===== config.mk =====
export PLATFORM = ihp-sg13g2
export DESIGN_NAME = instruction_fetch_stage
export DESIGN_NICKNAME = d
export VERILOG_FILES = /design/src/rtl/instruction_fetch_stage.sv
export SDC_FILE = /design/constraint.sdc
export NUM_CORES = 1
export LEC_CHECK = 0
export ABC_AREA = 1
export BUFFER_PORTS_ARGS = -buffer_cell sg13g2_buf_2
export CORE_MARGIN = 20
export CORE_UTILIZATION = 56
export CTS_CLUSTER_SIZE = 8
export DETAILED_ROUTE_END_ITERATION = 6
export PLACE_DENSITY_LB_ADDON = 0.1
export SYNTH_ARGS = -nofsm -noshare
export SYNTH_HDL_FRONTEND = slang
export SYNTH_SLANG_ARGS = --single-unit

===== constraint.sdc =====
create_clock -name CLK -period 5.68 [get_ports CLK]
set_input_delay 0.568 -clock CLK [delete_from_list [all_inputs] [get_ports CLK]]
set_output_delay 0.568 -clock CLK [all_outputs]
set_load 0.01 [all_outputs]

===== src/rtl/instruction_fetch_stage.sv =====
// instruction_fetch_stage
// IF stage plus IF/ID pipeline register for the RV32IM pipeline.
// Owns the fetch PC and drives a request/busywait instruction-memory read.
// It presents {INSTRUCTION, PC_OUT, PC_PLUS4, VALID} to the ID stage.
// A one-entry skid buffer captures a fetch that completes while ID is stalled.
// A redirect that arrives while a read is outstanding drains that read,
// because an issued request is never aborted.
// Optional build macro: FETCH_PERF_EN enables the FETCH_BUBBLES counter.
// When it is undefined, FETCH_BUBBLES is tied to zero.
module instruction_fetch_stage #(
    parameter logic [31:0] RESET_PC  = 32'h0000_0000,
    parameter logic [31:0] NOP_INSTR = 32'h0000_0013
) (
    input  logic        CLK,
    input  logic        RESET,
    input  logic        STALL,
    input  logic        BRANCH_TAKEN,
    input  logic [31:0] BRANCH_TARGET,
    output logic        IMEM_READ,
    output logic [31:0] IMEM_ADDR,
    input  logic [31:0] IMEM_READDATA,
    input  logic        IMEM_BUSYWAIT,
    output logic [31:0] INSTRUCTION,
    output logic [31:0] PC_OUT,
    output logic [31:0] PC_PLUS4,
    output logic        VALID,
    output logic [31:0] FETCH_BUBBLES
);

    // Fetch controller states.
    // HOLD means the skid buffer is full.
    // DRAIN means an outstanding read will be thrown away.
    typedef enum logic [1:0] {
        ST_BOOT  = 2'd0,
        ST_FETCH = 2'd1,
        ST_HOLD  = 2'd2,
        ST_DRAIN = 2'd3
    } state_t;

    // Redirect addresses are always word aligned; the low two bits are dropped.
    function automatic logic [31:0] align_word(input logic [31:0] addr);
        return addr & 32'hFFFF_FFFC;
    endfunction

    // Sequential PC step; wraps modulo 2^32.
    function automatic logic [31:0] pc_inc(input logic [31:0] addr);
        return addr + 32'd4;
    endfunction

    // Architectural state
    state_t      state_r;
    logic [31:0] pc_r;            // next fetch address, doubles as IMEM_ADDR
    logic        imem_read_r;
    logic [31:0] target_r;        // redirect target remembered while draining
    logic [31:0] skid_instr_r;
    logic [31:0] skid_pc_r;
    logic [31:0] if_instr_r;
    logic [31:0] if_pc_r;
    logic [31:0] if_pc4_r;
    logic        if_valid_r;

    // Next-state values
    state_t      state_s;
    logic [31:0] pc_s;
    logic        imem_read_s;
    logic [31:0] target_s;
    logic [31:0] skid_instr_s;
    logic [31:0] skid_pc_s;
    logic [31:0] if_instr_s;
    logic [31:0] if_pc_s;
    logic [31:0] if_pc4_s;
    logic        if_valid_s;

    // IF/ID load selects
    logic        ld_bubble_s;
    logic        ld_mem_s;
    logic        ld_skid_s;
    logic        done_s;
    logic [31:0] redirect_s;
    logic [31:0] drain_tgt_s;

    // A transfer completes at an edge where a read is requested and memory is ready.
    assign done_s     = imem_read_r & ~IMEM_BUSYWAIT;
    assign redirect_s = align_word(BRANCH_TARGET);

    // Fetch control: PC sequencing, skid capture, drain bookkeeping.
    // Also selects what IF/ID loads.
    always_comb begin
        state_s      = state_r;
        pc_s         = pc_r;
        imem_read_s  = imem_read_r;
        target_s     = target_r;
        skid_instr_s = skid_instr_r;
        skid_pc_s    = skid_pc_r;
        ld_bubble_s  = 1'b0;
        ld_mem_s     = 1'b0;
        ld_skid_s    = 1'b0;
        drain_tgt_s  = target_r;

        case (state_r)
            ST_BOOT: begin
                // One idle cycle after reset before the first request.
                state_s     = ST_FETCH;
                imem_read_s = 1'b1;
            end

            ST_FETCH: begin
                if (BRANCH_TAKEN) begin
                    ld_bubble_s = 1'b1;
                    if (done_s) begin
                        // Fetched word is on the wrong path: drop it and redirect now.
                        pc_s = redirect_s;
                    end else begin
                        // Read still in flight: remember target, wait it out.
                        target_s = redirect_s;
                        state_s  = ST_DRAIN;
                    end
                end else if (done_s) begin
                    pc_s = pc_inc(pc_r);
                    if (STALL) begin
                        // ID cannot accept: park the word in the skid buffer.
                        skid_instr_s = IMEM_READDATA;
                        skid_pc_s    = pc_r;
                        state_s      = ST_HOLD;
                        imem_read_s  = 1'b0;
                    end else begin
                        ld_mem_s = 1'b1;
                    end
                end else if (!STALL) begin
                    ld_bubble_s = 1'b1;
                end else begin
                    // Stalled with nothing new: IF/ID keeps its entry.
                    ld_bubble_s = 1'b0;
                end
            end

            ST_HOLD: begin
                if (BRANCH_TAKEN) begin
                    // Redirect wins over stall; the skid entry is wrong-path.
                    ld_bubble_s = 1'b1;
                    pc_s        = redirect_s;
                    state_s     = ST_FETCH;
                    imem_read_s = 1'b1;
                end else if (!STALL) begin
                    ld_skid_s   = 1'b1;
                    state_s     = ST_FETCH;
                    imem_read_s = 1'b1;
                end else begin
                    // Still stalled: skid and IF/ID both hold.
                    state_s = ST_HOLD;
                end
            end

            ST_DRAIN: begin
                // A newer redirect replaces the remembered one.
                if (BRANCH_TAKEN) begin
                    drain_tgt_s = redirect_s;
                end else begin
                    drain_tgt_s = target_r;
                end
                target_s = drain_tgt_s;
                if (done_s) begin
                    pc_s    = drain_tgt_s;
                    state_s = ST_FETCH;
                end else begin
                    state_s = ST_DRAIN;
                end
                if (BRANCH_TAKEN || !STALL) begin
                    ld_bubble_s = 1'b1;
                end else begin
                    ld_bubble_s = 1'b0;
                end
            end

            default: begin
                state_s     = ST_BOOT;
                imem_read_s = 1'b0;
            end
        endcase
    end

    // IF/ID next value: bubble, fresh memory word, skid entry, or hold.
    always_comb begin
        if_instr_s = if_instr_r;
        if_pc_s    = if_pc_r;
        if_pc4_s   = if_pc4_r;
        if_valid_s = if_valid_r;
        if (ld_bubble_s) begin
            if_instr_s = NOP_INSTR;
            if_valid_s = 1'b0;
        end else if (ld_mem_s) begin
            if_instr_s = IMEM_READDATA;
            if_pc_s    = pc_r;
            if_pc4_s   = pc_inc(pc_r);
            if_valid_s = 1'b1;
        end else if (ld_skid_s) begin
            if_instr_s = skid_instr_r;
            if_pc_s    = skid_pc_r;
            if_pc4_s   = pc_inc(skid_pc_r);
            if_valid_s = 1'b1;
        end else begin
            if_valid_s = if_valid_r;
        end
    end

    // State, PC, handshake and IF/ID registers with asynchronous reset.
    always_ff @(posedge CLK or posedge RESET) begin
        if (RESET) begin
            state_r      <= ST_BOOT;
            pc_r         <= RESET_PC;
            imem_read_r  <= 1'b0;
            target_r     <= RESET_PC;
            skid_instr_r <= NOP_INSTR;
            skid_pc_r    <= RESET_PC;
            if_instr_r   <= NOP_INSTR;
            if_pc_r      <= RESET_PC;
            if_pc4_r     <= pc_inc(RESET_PC);
            if_valid_r   <= 1'b0;
        end else begin
            state_r      <= state_s;
            pc_r         <= pc_s;
            imem_read_r  <= imem_read_s;
            target_r     <= target_s;
            skid_instr_r <= skid_instr_s;
            skid_pc_r    <= skid_pc_s;
            if_instr_r   <= if_instr_s;
            if_pc_r      <= if_pc_s;
            if_pc4_r     <= if_pc4_s;
            if_valid_r   <= if_valid_s;
        end
    end

    assign IMEM_READ   = imem_read_r;
    assign IMEM_ADDR   = pc_r;
    assign INSTRUCTION = if_instr_r;
    assign PC_OUT      = if_pc_r;
    assign PC_PLUS4    = if_pc4_r;
    assign VALID       = if_valid_r;

`ifdef FETCH_PERF_EN
    logic [31:0] bubbles_r;

    // Count every bubble written into IF/ID after boot, saturating at all-ones.
    always_ff @(posedge CLK or posedge RESET) begin
        if (RESET) begin
            bubbles_r <= 32'h0000_0000;
        end else if (ld_bubble_s && (bubbles_r != 32'hFFFF_FFFF)) begin
            bubbles_r <= bubbles_r + 32'd1;
        end else begin
            bubbles_r <= bubbles_r;
        end
    end

    assign FETCH_BUBBLES = bubbles_r;
`else
    assign FETCH_BUBBLES = 32'h0000_0000;
`endif

endmodule


**Word level (Yosys, flattened, before mapping)**

Cells that the tools add are included.

- Flip-flop bits (word level): 228
- Bits in latches: 0
- Bits in writable memories: 0
- ROM bits: 0
- Bits of input ports: 69
- Output and inout bits: 162
- Logic and storage cells: 89
- Memories: 0

- Add/subtract/negate cells: 2
- $mul: 0
- Div/mod/pow operators: 0
- Order comparisons: 0
- Equality and inequality tests: 14
- Shifts and indexed selects: 0
- Muxes and demuxes: 45
- Bitwise logic cells: 4
- Reductions and logical operators: 14

Operators by type and width:

| cell | number |
|---|---|
| $mux 32 | 15 |
| $pmux 32 s3 | 1 |
| $add 32x3->32 const B | 2 |
| $pmux 32 s2 | 1 |
| $mux 1 | 18 |
| $mux 2 | 7 |
| $ne 2x2->1 const B | 7 |
| $ne 3x3->1 const B | 4 |
| $reduce_bool 3->1 | 3 |
| $pmux 2 s4 | 1 |
| $reduce_and 4->1 | 2 |
| $pmux 1 s3 | 2 |
| $reduce_and 3->1 | 2 |
| $reduce_and 5->1 | 1 |
| $eq 2x2->1 const B | 2 |
| $reduce_bool 2->1 | 2 |
| $not 1->1 | 3 |
| $eq 2x1->1 const B | 1 |
| $logic_not 2->1 | 1 |
| $reduce_and 2->1 | 1 |
| $and 1x1->1 | 1 |
| $logic_not 1->1 | 1 |
| $logic_or 1x1->1 | 1 |

**Depth between registers and ports, before layout**

Gate-level depths: netlist of run 1.

- Word-level depth: 7
- Mapped depth: 20
- Depth with buffers taken out: 20

**Least setup slack after synthesis of run 1**

No wires, ideal clock.

- Path type: register to register
- From: register pc_r[3], in the netlist IMEM_ADDR[3]
- To: register if_pc4_r[31], in the netlist PC_PLUS4[31]
- Library setup time: 117 ps
- Arrival time: 2372 ps
- Data required time: 5563 ps
- Path slack: 3191 ps
- Stages on the path, launching flop included: 18
- Buffers on the path: 1
- Period minus slack after synthesis: 2489 ps
- Cell sequence: dfrbpq_1 nand3_1 nor3_2 nand4_1 nor3_2 nand4_1 nor3_2 nand4_1 nor3_2 nand4_1 buf_4 nor3_2 nand3_1 nand2_2 nand3_1 nand2_1 nand2_2 nand2_2

- Longest elaborated chain between the ends: 2

Ends and longest elaborated chain:

| element | RTL line | text |
|---|---|---|
| from (decl) | 52 | `logic [31:0] pc_r;` |
| from (signal assigned) | 221 | `pc_r <= pc_s;` |
| $add 32x3->32 | 47 | `return addr + 32'd4;` |
| $mux 32 | 191 | `end else if (ld_mem_s) begin` |
| to (signal assigned) | 217 | `if_pc4_r <= pc_inc(RESET_PC);` |
| to (signal assigned) | 228 | `if_pc4_r <= if_pc4_s;` |
| to (decl) | 59 | `logic [31:0] if_pc4_r;` |

No other way between the ends.
A chain may end at the register's enable or synchronous reset.

**Worst setup path after layout of run 1**

- From: register pc_r[2], in the netlist IMEM_ADDR[2]
- To: register if_pc4_r[31], in the netlist PC_PLUS4[31]

The elaborated chain is that of the path after synthesis.

==> reports/summary.txt, run 1 <==
initial core utilization = 0.5703
MaxCap Viol Count = 0
kind of path behind the tightest hold check = reg -> reg
number of buffers inserted by post-CTS setup repair = 0
pins over their fanout limit = 0
Die Outline Area = 52060 sq um
Final Hold Vio Count = 0
nature of the critical path endpoint = flip-flop
count of buffers inserted at the top-level ports = 196
final count of pins violating max slew = 0
portion of the post-synthesis area used by sequential elements = 0.5585
worst IR drop on VDD = 0.005332 V
post-detail-place hpwl = 33940 um
synthesized-area fraction occupied by ao, oa, aoi and oai cells = 0.1753
floorplan die height = 228.2 um
gpl congestion = 0.5355
unrepaired setup endpoints after global routing = false
Synth Cell Area = 19830 sq um
mean post-synth cell area = 15.40 sq um
critical path arrival = 3510 ps
count of synthesis-stage warnings from yosys = 1
I/O pin total = 231
max incr delay on CP = 310 ps
Metal4 Wirelength = 520 um
wire length on Metal3 = 20470 um
sort of element at the start of the critical path = flip-flop
final setup TNS = 0 ps
Worst slew margin = 0.7879
dominant delay contributor by cell family on the critical path = simple AND/OR/NAND/NOR gates
HP Start = target_r[0]
CTS clock-pin slew for the worst setup and hold paths = 20 ps
share of cells above drive strength 1 = 0.1656
per-cell routed wire length = 27.25 um
Critical Path Most Common Cell = sg13g2_nor3_2
critical path, cell by cell = nand3_1 > nor3_2 > nand4_1 > nor3_2 > nand4_1 > nor3_2 > nand4_1 > nor3_2 > nand4_1 > nor3_2 > nand3_1 > nand2_2 > nand3_1 > nand2_1 > nand2_2 > nand2_2
ratio of final minimum period to clock period = 0.5885
post-route minimum period = 3342 ps
highest-delay cell along the critical path = sg13g2_nand4_1
Root Driver = sg13g2_buf_8
Antenna Nets Post-Route = 0
area post-placement = 21910 sq um
fraction of synthesized area in multiplexers = 0.003661
Crit Path Category = reg -> reg
total number of tap cells = 0
number of buffers added to fix hold violations after cts = 0
slack of the critical path = 2338 ps
post-synthesis share of cell area spent on xor and xnor gates = 0.01245
core area = 34760 sq um
maximum net fanout on the critical path = 7
leak pwr = 839.3 nW
critical register-to-register path startpoint = IMEM_ADDR[2]
Worst Setup Slack post-DPL = 2379 ps
number of H-tree branching levels = 3
critical path launch point = IMEM_ADDR[2]
n_diodes = 0
capture point of the worst reg-to-reg path = PC_PLUS4[31]
Synth Flop Type = sg13g2_dfrbpq_1
area growth from synthesis to layout = 19.15%
Design Area, Final = 23620 sq um
via count of the first global-routing pass = 9766
combinational family with the most area after synthesis = compound AO/OA/AOI/OAI gates
Hold Path Depth = 1
drt drc = 0
count of buffer and inverter cells on the critical path = 0
status = finished clean
global-route usage over all layers = 0.1077
die width = 228.2 um
count of different cell masters after synthesis = 28
post_cts resized = 0
final WL = 42780 um
maximum clock path buffer count = 3
Skew-Pair Late Insertion Delay = 290 ps
TritonCTS clock tree = done
synthesized instance count = 1287
worst path required time = 5850 ps
Vias per Instance = 5.936
global-route wire length before repair = 65640 um
Hold Worst Slack = 275.0 ps
total routed wire length on the Metal2 layer = 21790 um
worst setup skew after layout = 9.163 ps
initial DRC count = 368
total number of vias = 9319
top metal layer carrying routed signals = Metal4
number of detailed-routing iterations run before antenna repair = 4
initial antenna violation count = 0
worst hold endpoint = target_r[0]
length in cells of the worst reg-to-reg path = 16
Finish-stage setup viols = 0
final layout net count = 1637
FF-to-FF setup slack = 2340 ps
clk sink count = 226
row cnt = 49
number of CTS-inserted buffers = 38
Cell Pwr Density = 268.8 nW/um^2
simple logic cell fraction of the synthesized area = 0.1464
achievable frequency = 299.2 MHz
largest net degree at the start of global routing = 9
count of state elements after synthesis = 226
global route overflow = 0
actual transition at the worst max-transition pin = 531.9 ps
-- state kept, by name, indices dropped and copies added (netlist names) --
name / cells
INSTRUCTION: 32
skid_instr_r: 32
target_r: 32
skid_pc_r: 32
VALID: 1
IMEM_READ: 1
PC_PLUS4: 30
state_r: 2
IMEM_ADDR: 32
PC_OUT: 32
-- routing by layer --
metal   global-route usage  vias to the layer above
Metal5                   0                        -
Metal4          0.00008482                        0
Metal3              0.1853                      117
Metal2              0.2519                     4293
Metal1                   -                     4909
-- power breakdown --
part	total [mW]	switching (mW)	internal [mW]
Sequential	3.40	0.305	3.10
Clock	1.43	0.471	0.958
Combinational	1.52	0.923	0.597
Total	6.35	1.70	4.65
-- worst reg2reg max path, stage delays in order, from the launching register on --
cell	delay, ps
sg13g2_dfrbpq_1	240
sg13g2_nand3_1	280
sg13g2_nor3_2	210
sg13g2_nand4_1	260
sg13g2_nor3_2	200
sg13g2_nand4_1	310
sg13g2_nor3_2	210
sg13g2_nand4_1	260
sg13g2_nor3_2	220
sg13g2_nand4_1	310
sg13g2_nor3_2	270
sg13g2_nand3_1	170
sg13g2_nand2_2	60
sg13g2_nand3_1	80
sg13g2_nand2_1	60
sg13g2_nand2_2	50
sg13g2_nand2_2	30
-- final cells by class --
cell class              count  area, sq um
clock buffers              42         1709
fillers                  1715        11140
inverters                 220         1198
multi-input cells         725         6699
flip-flops and latches    226        11070
tie cells                  32        232.2
repair buffers            325         2714
-- logic make-up after synthesis --
group / Yosys count
buffers and inverters: 335
xor gates and xnor gates: 17
AOI/OAI and AO/OA: 348
DFF: 226
muxes: 4
and+or+nand+nor: 356
other: 1
-- cells in the mapped netlist (2+ instances only) --
master           count  share of area
sg13g2_nand4_1       9         0.0049
sg13g2_inv_1       220          0.060
sg13g2_a22oi_1      62          0.034
sg13g2_nand2b_1     15         0.0069
sg13g2_nor3_1        2        0.00092
sg13g2_and2_1        4         0.0018
sg13g2_mux2_1        4         0.0037
sg13g2_a221oi_1     36          0.026
sg13g2_xor2_1        2         0.0015
sg13g2_buf_4         2         0.0015
sg13g2_o21ai_1     149          0.068
sg13g2_nor3_2        8         0.0066
sg13g2_nor2_1      107          0.039
sg13g2_nand2_2       8         0.0044
sg13g2_a21oi_1      98          0.045
sg13g2_dfrbpq_1    226           0.56
sg13g2_nand2_1     134          0.049
sg13g2_nor2b_1       5         0.0023
sg13g2_a21o_1        2         0.0013
sg13g2_nand3b_1      2         0.0013
sg13g2_xnor2_1      15          0.011
sg13g2_nor2_2        4         0.0022
sg13g2_nand3_1      57          0.026
sg13g2_buf_1       112          0.041
-- through the flow --
step	util	cells	power (mW)
2_1_floorplan	-	1318	4.321
3_3_place_gp	0.6304	1528	4.864
3_5_place_dp	0.6304	1528	4.926
4_1_cts	0.6796	1570	6.368
5_1_grt	0.6796	1570	6.664
6_report	0.6796	1570	6.351
-- worst max-delay path by stage --
stage	end	cells after the start
4_1_cts	PC_PLUS4[31]	16
6_report	PC_PLUS4[31]	16
3_3_place_gp	PC_PLUS4[31]	16
2_1_floorplan	IMEM_ADDR[0]	1
5_1_grt	PC_PLUS4[31]	16
3_5_place_dp	PC_PLUS4[31]	16
-- layout by cell type, fill, tap and decap left out --
cell and n:
sg13g2_dfrbpq_1 226, sg13g2_inv_1 220, sg13g2_buf_2 196, sg13g2_o21ai_1 149, sg13g2_nand2_1 134, sg13g2_buf_1 129, sg13g2_nor2_1 107, sg13g2_a21oi_1 98
sg13g2_a22oi_1 62, sg13g2_nand3_1 57, sg13g2_a221oi_1 36, sg13g2_buf_16 33, sg13g2_tielo 32, sg13g2_xnor2_1 15, sg13g2_nand2b_1 15, sg13g2_nand4_1 9
sg13g2_buf_8 9, sg13g2_nand2_2 8, sg13g2_nor3_2 8, sg13g2_nor2b_1 5, sg13g2_nor2_2 4, sg13g2_and2_1 4, sg13g2_mux2_1 4, sg13g2_xor2_1 2
sg13g2_nand3b_1 2, sg13g2_a21o_1 2, sg13g2_nor3_1 2, sg13g2_a21oi_2 1, sg13g2_nand2b_2 1
No activity file was read; power rests on OpenSTA's default activity.
==> run 2, diff against run 1 <==
--- a/config.mk
+++ b/config.mk
@@ -5,10 +5,10 @@
 export SDC_FILE = /design/constraint.sdc
 export NUM_CORES = 1
 export LEC_CHECK = 0
-export ABC_AREA = 1
+export ABC_AREA = 0
 export BUFFER_PORTS_ARGS = -buffer_cell sg13g2_buf_2
 export CORE_MARGIN = 20
-export CORE_UTILIZATION = 56
+export CORE_UTILIZATION = 51
 export CTS_CLUSTER_SIZE = 8
 export DETAILED_ROUTE_END_ITERATION = 6
 export PLACE_DENSITY_LB_ADDON = 0.1
==> constraint.sdc (replaced) <==
create_clock -name CLK -period 2.7 [get_ports CLK]
set_input_delay 0.27 -clock CLK [delete_from_list [all_inputs] [get_ports CLK]]
set_output_delay 0.27 -clock CLK [all_outputs]
set_load 0.01 [all_outputs]
==> run 2 against run 1 <==
Compared with the run above: critical path depth shrank 9; routed wire length grew 9.2%; highest routed layer is now Metal5; flip-flop and latch count is the same; utilization shrank 7.2 points; clock power grew 110%.
==> reports/summary.txt, run 2 <==
status = finished clean
count of buffers inserted at the top-level ports = 196
Die Outline Area = 59240 sq um
synthesized instance count = 1197
Synth Cell Area = 21100 sq um
ranking of synthesized cells by instance count = 226 x sg13g2_dfrbpq_1, 128 x sg13g2_mux2_1, 125 x sg13g2_nor2_1
via count of the first global-routing pass = 9926
initial core utilization = 0.5187
Cell Pwr Density = 463.6 nW/um^2
I/O pin total = 231
per-cell routed wire length = 31.81 um
mean post-synth cell area = 17.63 sq um
maximum clock path buffer count = 3
initial antenna violation count = 0
row cnt = 53
floorplan die height = 243.4 um
sort of element at the start of the critical path = flip-flop
number of buffers inserted by post-CTS setup repair = 0
Critical Path Most Common Cell = sg13g2_buf_1
post-detail-place hpwl = 37390 um
achievable frequency = 530.4 MHz
number of H-tree branching levels = 3
global-route wire length before repair = 70630 um
pins over their fanout limit = 0
Crit Path Category = reg -> reg
critical path, cell by cell = nand4_1 > buf_1 > buf_1 > nor4_1 > nand3_1 > xnor2_1 > a221oi_1
share of power burned in registers = 0.565
count of different cell masters after synthesis = 32
largest area contributor in the synthesized netlist = sg13g2_dfrbpq_1
Final Hold Vio Count = 0
CTS clock-pin slew for the worst setup and hold paths = 20 ps
Antenna Nets Post-Route = 0
gpl congestion = 0.5209
number of placed cells counting well taps = 1426
total number of tap cells = 0
max incr delay on CP = 310 ps
Root Driver = sg13g2_buf_8
number of buffers added to fix hold violations after cts = 0
Hold Worst Slack = 136.7 ps
leak pwr = 1144 nW
worst setup skew after layout = 11.72 ps
count of state elements after synthesis = 226
largest cells by area after synthesis = sg13g2_dfrbpq_1 52%, sg13g2_mux2_1 11%, sg13g2_nor2_1 4.3%, sg13g2_buf_1 4.2%, sg13g2_o21ai_1 3.6%
Skew-Pair Late Insertion Delay = 300 ps
share of cells above drive strength 1 = 0.1717
largest net degree at the start of global routing = 9
actual transition at the worst max-transition pin = 659.6 ps
utilization after layout = 0.6079
worst IR drop on VDD = 0.007781 V
total number of vias = 9323
nature of the critical path endpoint = flip-flop
final layout net count = 1535
number of detailed-routing iterations run before antenna repair = 4
post-layout instance count excluding filler cells = 1468
global-route usage over all layers = 0.1036
maximum net fanout on the critical path = 8
most common cell after layout, fill and taps aside = sg13g2_dfrbpq_1
die width = 243.4 um
Internal Dissipation = 8.840 mW
MaxCap Viol Count = 0
core area = 40680 sq um
Vias per Instance = 6.351
final count of pins violating max slew = 0
worst path required time = 2850 ps
initial DRC count = 525
post_cts resized = 0
portion of the post-synthesis area used by sequential elements = 0.5248
clk sink count = 226
Metal4 Wirelength = 1038 um
unrepaired setup endpoints after global routing = false
area share of the largest cell type after synthesis = 0.5248
dominant delay contributor by cell family on the critical path = simple AND/OR/NAND/NOR gates
final WL = 46700 um
wire length on Metal3 = 22890 um
count of buffer and inverter cells on the critical path = 2
area growth from synthesis to layout = 17.20%
commonest cells after routing, fill and taps aside = 226 x sg13g2_dfrbpq_1, 203 x sg13g2_buf_2, 148 x sg13g2_buf_1
top-count cell post-synth = sg13g2_dfrbpq_1
TritonCTS clock tree = done
net switching component of the power = 2.623 mW
combinational share of power = 0.171
Synth Flop Type = sg13g2_dfrbpq_1
drt drc = 0
n_diodes = 0
post-route minimum period = 1885 ps
total routed wire length on the Metal2 layer = 22770 um
proportion of power drawn by the clock network = 0.264
ratio of final minimum period to clock period = 0.6983
number of CTS-inserted buffers = 38
Worst slew margin = 0.7369
final setup TNS = 0 ps
highest-delay cell along the critical path = sg13g2_nand4_1
global route overflow = 0
kind of path behind the tightest hold check = in -> reg
Finish-stage setup viols = 0
critical path arrival = 2040 ps
count of synthesis-stage warnings from yosys = 1
switching power share of the total = 0.2288
==> run 2: changes by cell type after synthesis, sizes merged, moves of 39 or more <==
cell and change:
o21ai -66, nor4 +39, inv -171, nand2 -56
mux2 +124, buf +40, a21oi -59
==> run 2: cell families (layout without fill, tap and decap cells) <==
kind of cell | after synthesis | in the layout | synth area share
and+or+nand+nor | 405 | 405 | 0.1712
DFF | 226 | 226 | 0.5248
buffers and inverters | 204 | 444 | 0.07285
AOI/OAI and AO/OA | 188 | 188 | 0.08980
muxes | 128 | 128 | 0.1101
xor gates and xnor gates | 45 | 45 | 0.03096
other | 1 | 32 | 0.0003440
==> run 2: per-stage QoR <==
stage	cell area, sq um	total power [mW]	setup slack [ps]
2_1_floorplan	21320	7.583	283.8
3_3_place_gp	23020	8.463	707.7
3_5_place_dp	23020	8.498	674.4
4_1_cts	24730	11.54	794.9
5_1_grt	24730	11.93	650.5
6_report	24730	11.46	814.6
==> run 2: worst register-to-register path, delay by kind of cell, from the launching register on <==
family,cells,stage delay (ps)
AO/OA/AOI/OAI,1,160
buffers and inverters,2,330
XOR/XNOR,1,170
AND/OR/NAND/NOR,3,800
flip-flops,1,280
==> run 2: worst paths after layout <==
kind                       depth (start not counted)               to        startpoint  slack, ps
max                                                7     PC_PLUS4[25]      IMEM_ADDR[4]        810
min                                                2  skid_instr_r[4]  IMEM_READDATA[4]        140
max reg2reg                                        7     PC_PLUS4[25]      IMEM_ADDR[4]        810
min reg2reg                                        1      target_r[1]       target_r[1]        270
max in group asynchronous                          5     target_r[28]             RESET       1640
min in group asynchronous                          2       PC_OUT[16]             RESET        300
==> run 2: layout make-up <==
class                   instances  area (sq um)
fillers                      2135         15950
repair buffers                353          2963
tie cells                      32         232.2
multi-input cells             766          8482
flip-flops and latches        226         11070
clock buffers                  42          1709
inverters                      49         268.5
==> run 2: power by group through the flow <==
stage | sequential, mW | combinational (mW) | clock, mW
after floorplan | 6.36 | 1.23 | 0
after global placement | 6.48 | 1.98 | 0
after detailed placement | 6.51 | 1.99 | 0
after CTS | 6.48 | 2.01 | 3.05
after global routing | 6.58 | 2.19 | 3.17
final | 6.47 | 1.97 | 3.03
==> run 2: routing by layer <==
layer   vias to the layer above  global-route usage  part of all wire
Metal5                        -                   0           0.00013
Metal4                        2                   0             0.022
Metal3                      172              0.1821              0.49
Metal2                     4337              0.2372              0.49
Metal1                     4812                   -                 -
==> run 3, diff against run 2 <==
--- a/config.mk
+++ b/config.mk
@@ -8,7 +8,7 @@
 export ABC_AREA = 0
 export BUFFER_PORTS_ARGS = -buffer_cell sg13g2_buf_2
 export CORE_MARGIN = 20
-export CORE_UTILIZATION = 51
+export CORE_UTILIZATION = 56
 export CTS_CLUSTER_SIZE = 8
 export DETAILED_ROUTE_END_ITERATION = 6
 export PLACE_DENSITY_LB_ADDON = 0.1
==> constraint.sdc (replaced) <==
create_clock -name CLK -period 2 [get_ports CLK]
set_input_delay 0.2 -clock CLK [delete_from_list [all_inputs] [get_ports CLK]]
set_output_delay 0.2 -clock CLK [all_outputs]
set_load 0.01 [all_outputs]
==> run 3 against run 2 <==
Compared with the run above: clock-buffer cell count did not move; flip-flop and latch count did not move; via count rose by 2.9%; sequential share of layout area fell by 0.26 points; first-iteration DRC count fell by 2.7%; clock power rose by 35%; register-to-register slack got worse by 510 ps; global-route usage rose by 0.82 points; critical path type unchanged.
==> reports/summary.txt, run 3 (synthesized netlist as in run 2, its figures left out) <==
total routed wire length on the Metal2 layer = 23200 um
post_cts resized = 0
floorplan die height = 234.1 um
Cell Pwr Density = 623.6 nW/um^2
MaxCap Viol Count = 0
global route overflow = 0
status = finished clean
Metal4 Wirelength = 1292 um
wire length on Metal3 = 22710 um
initial DRC count = 511
Crit Path Category = reg -> reg
global-route usage over all layers = 0.1118
total number of tap cells = 0
number of detailed-routing iterations run before antenna repair = 4
Worst slew margin = 0.7973
ratio of final minimum period to clock period = 0.8484
CTS clock-pin slew for the worst setup and hold paths = 30 ps
post-route minimum period = 1697 ps
unrepaired setup endpoints after global routing = false
Antenna Nets Post-Route = 0
via count of the first global-routing pass = 9978
Hold Path Depth = 2
worst setup skew after layout = 8.444 ps
Final Hold Vio Count = 0
initial antenna violation count = 0
core area = 36650 sq um
Die Outline Area = 54800 sq um
number of CTS-inserted buffers = 38
n_diodes = 0
critical register-to-register path startpoint = IMEM_ADDR[14]
final WL = 47240 um
initial core utilization = 0.5756
worst path required time = 2150 ps
I/O pin total = 231
HP Start = IMEM_READDATA[0]
final count of pins violating max slew = 0
area growth from synthesis to layout = 17.88%
actual transition at the worst max-transition pin = 508.3 ps
commonest cells after routing, fill and taps aside = 226 x sg13g2_dfrbpq_1, 214 x sg13g2_buf_2, 154 x sg13g2_buf_1
die width = 234.1 um
count of buffers inserted at the top-level ports = 196
sort of element at the start of the critical path = flip-flop
final layout net count = 1553
number of H-tree branching levels = 3
drt drc = 0
Finish-stage setup viols = 0
achievable frequency = 589.3 MHz
Skew-Pair Late Insertion Delay = 290 ps
gpl congestion = 0.5367
number of buffers added to fix hold violations after cts = 0
Vias per Instance = 6.454
Root Driver = sg13g2_buf_8
final setup TNS = 0 ps
number of buffers inserted by post-CTS setup repair = 0
Hold Worst Slack = 69.35 ps
utilization after layout = 0.6786
capture point of the worst reg-to-reg path = PC_PLUS4[30]
maximum clock path buffer count = 3
row cnt = 50
length in cells of the worst reg-to-reg path = 6
worst hold endpoint = skid_instr_r[0]
share of cells above drive strength 1 = 0.1777
worst IR drop on VDD = 0.009291 V
per-cell routed wire length = 31.79 um
clk sink count = 226
TritonCTS clock tree = done
most common cell after layout, fill and taps aside = sg13g2_dfrbpq_1
nature of the critical path endpoint = flip-flop
post-detail-place hpwl = 37570 um
pins over their fanout limit = 0
FF-to-FF setup slack = 300 ps
total number of vias = 9590
global-route wire length before repair = 71190 um
critical path arrival = 1850 ps
largest net degree at the start of global routing = 9
maximum net fanout on the critical path = 8
leak pwr = 899.1 nW
kind of path behind the tightest hold check = in -> reg
[run 3: where the power goes]
part / internal [mW] / switching (mW)
Combinational: 1.27 / 1.44
Sequential: 7.95 / 0.759
Clock: 2.72 / 1.36
[run 3: per-layer routing]
layer	share of wire	vias to the layer above	track usage
Metal4	0.027	8	0.002322
Metal1	-	4831	-
Metal5	0.00083	-	0
Metal3	0.48	232	0.1933
Metal2	0.49	4519	0.2582
[run 3: worst max-delay path: stages (launching register included)]
cell	delay, ps
sg13g2_dfrbpq_1	270
sg13g2_nand4_1	200
sg13g2_nor3_1	240
sg13g2_buf_1	220
sg13g2_nand4_1	290
sg13g2_xor2_1	170
sg13g2_a221oi_1	170
[run 3: how the worst max path moves through the flow]
stage,startpoint,endpoint,slack (ps),depth (start not counted)
2_1_floorplan,RESET,IMEM_ADDR[0],600,1
3_3_place_gp,IMEM_ADDR[10],PC_PLUS4[30],350,6
3_5_place_dp,IMEM_BUSYWAIT,skid_instr_r[19],350,7
4_1_cts,state_r[0],skid_instr_r[31],350,6
5_1_grt,IMEM_ADDR[14],PC_PLUS4[25],140,7
6_report,IMEM_ADDR[14],PC_PLUS4[30],300,6
[run 3: stage by stage]
| step | area [sq um] | setup slack (ps) | power (mW) | cells |
|---|---|---|---|---|
| after floorplan | 21330 | 598.5 | 10.21 | 1228 |
| after global placement | 23160 | 348.3 | 11.42 | 1444 |
| after detailed placement | 23160 | 345.7 | 11.48 | 1444 |
| after CTS | 24870 | 348.6 | 15.56 | 1486 |
| after global routing | 24870 | 140.2 | 16.10 | 1486 |
| final | 24870 | 303.1 | 15.51 | 1486 |
[run 3: layout make-up]
type                       count  area [sq um]
multi-input combinational    766          8482
inverter                      49         272.2
tie                           32         232.2
sequential                   226         11070
timing repair buffer         371          3103
fill                        1734         11780
clock buffer                  42          1709
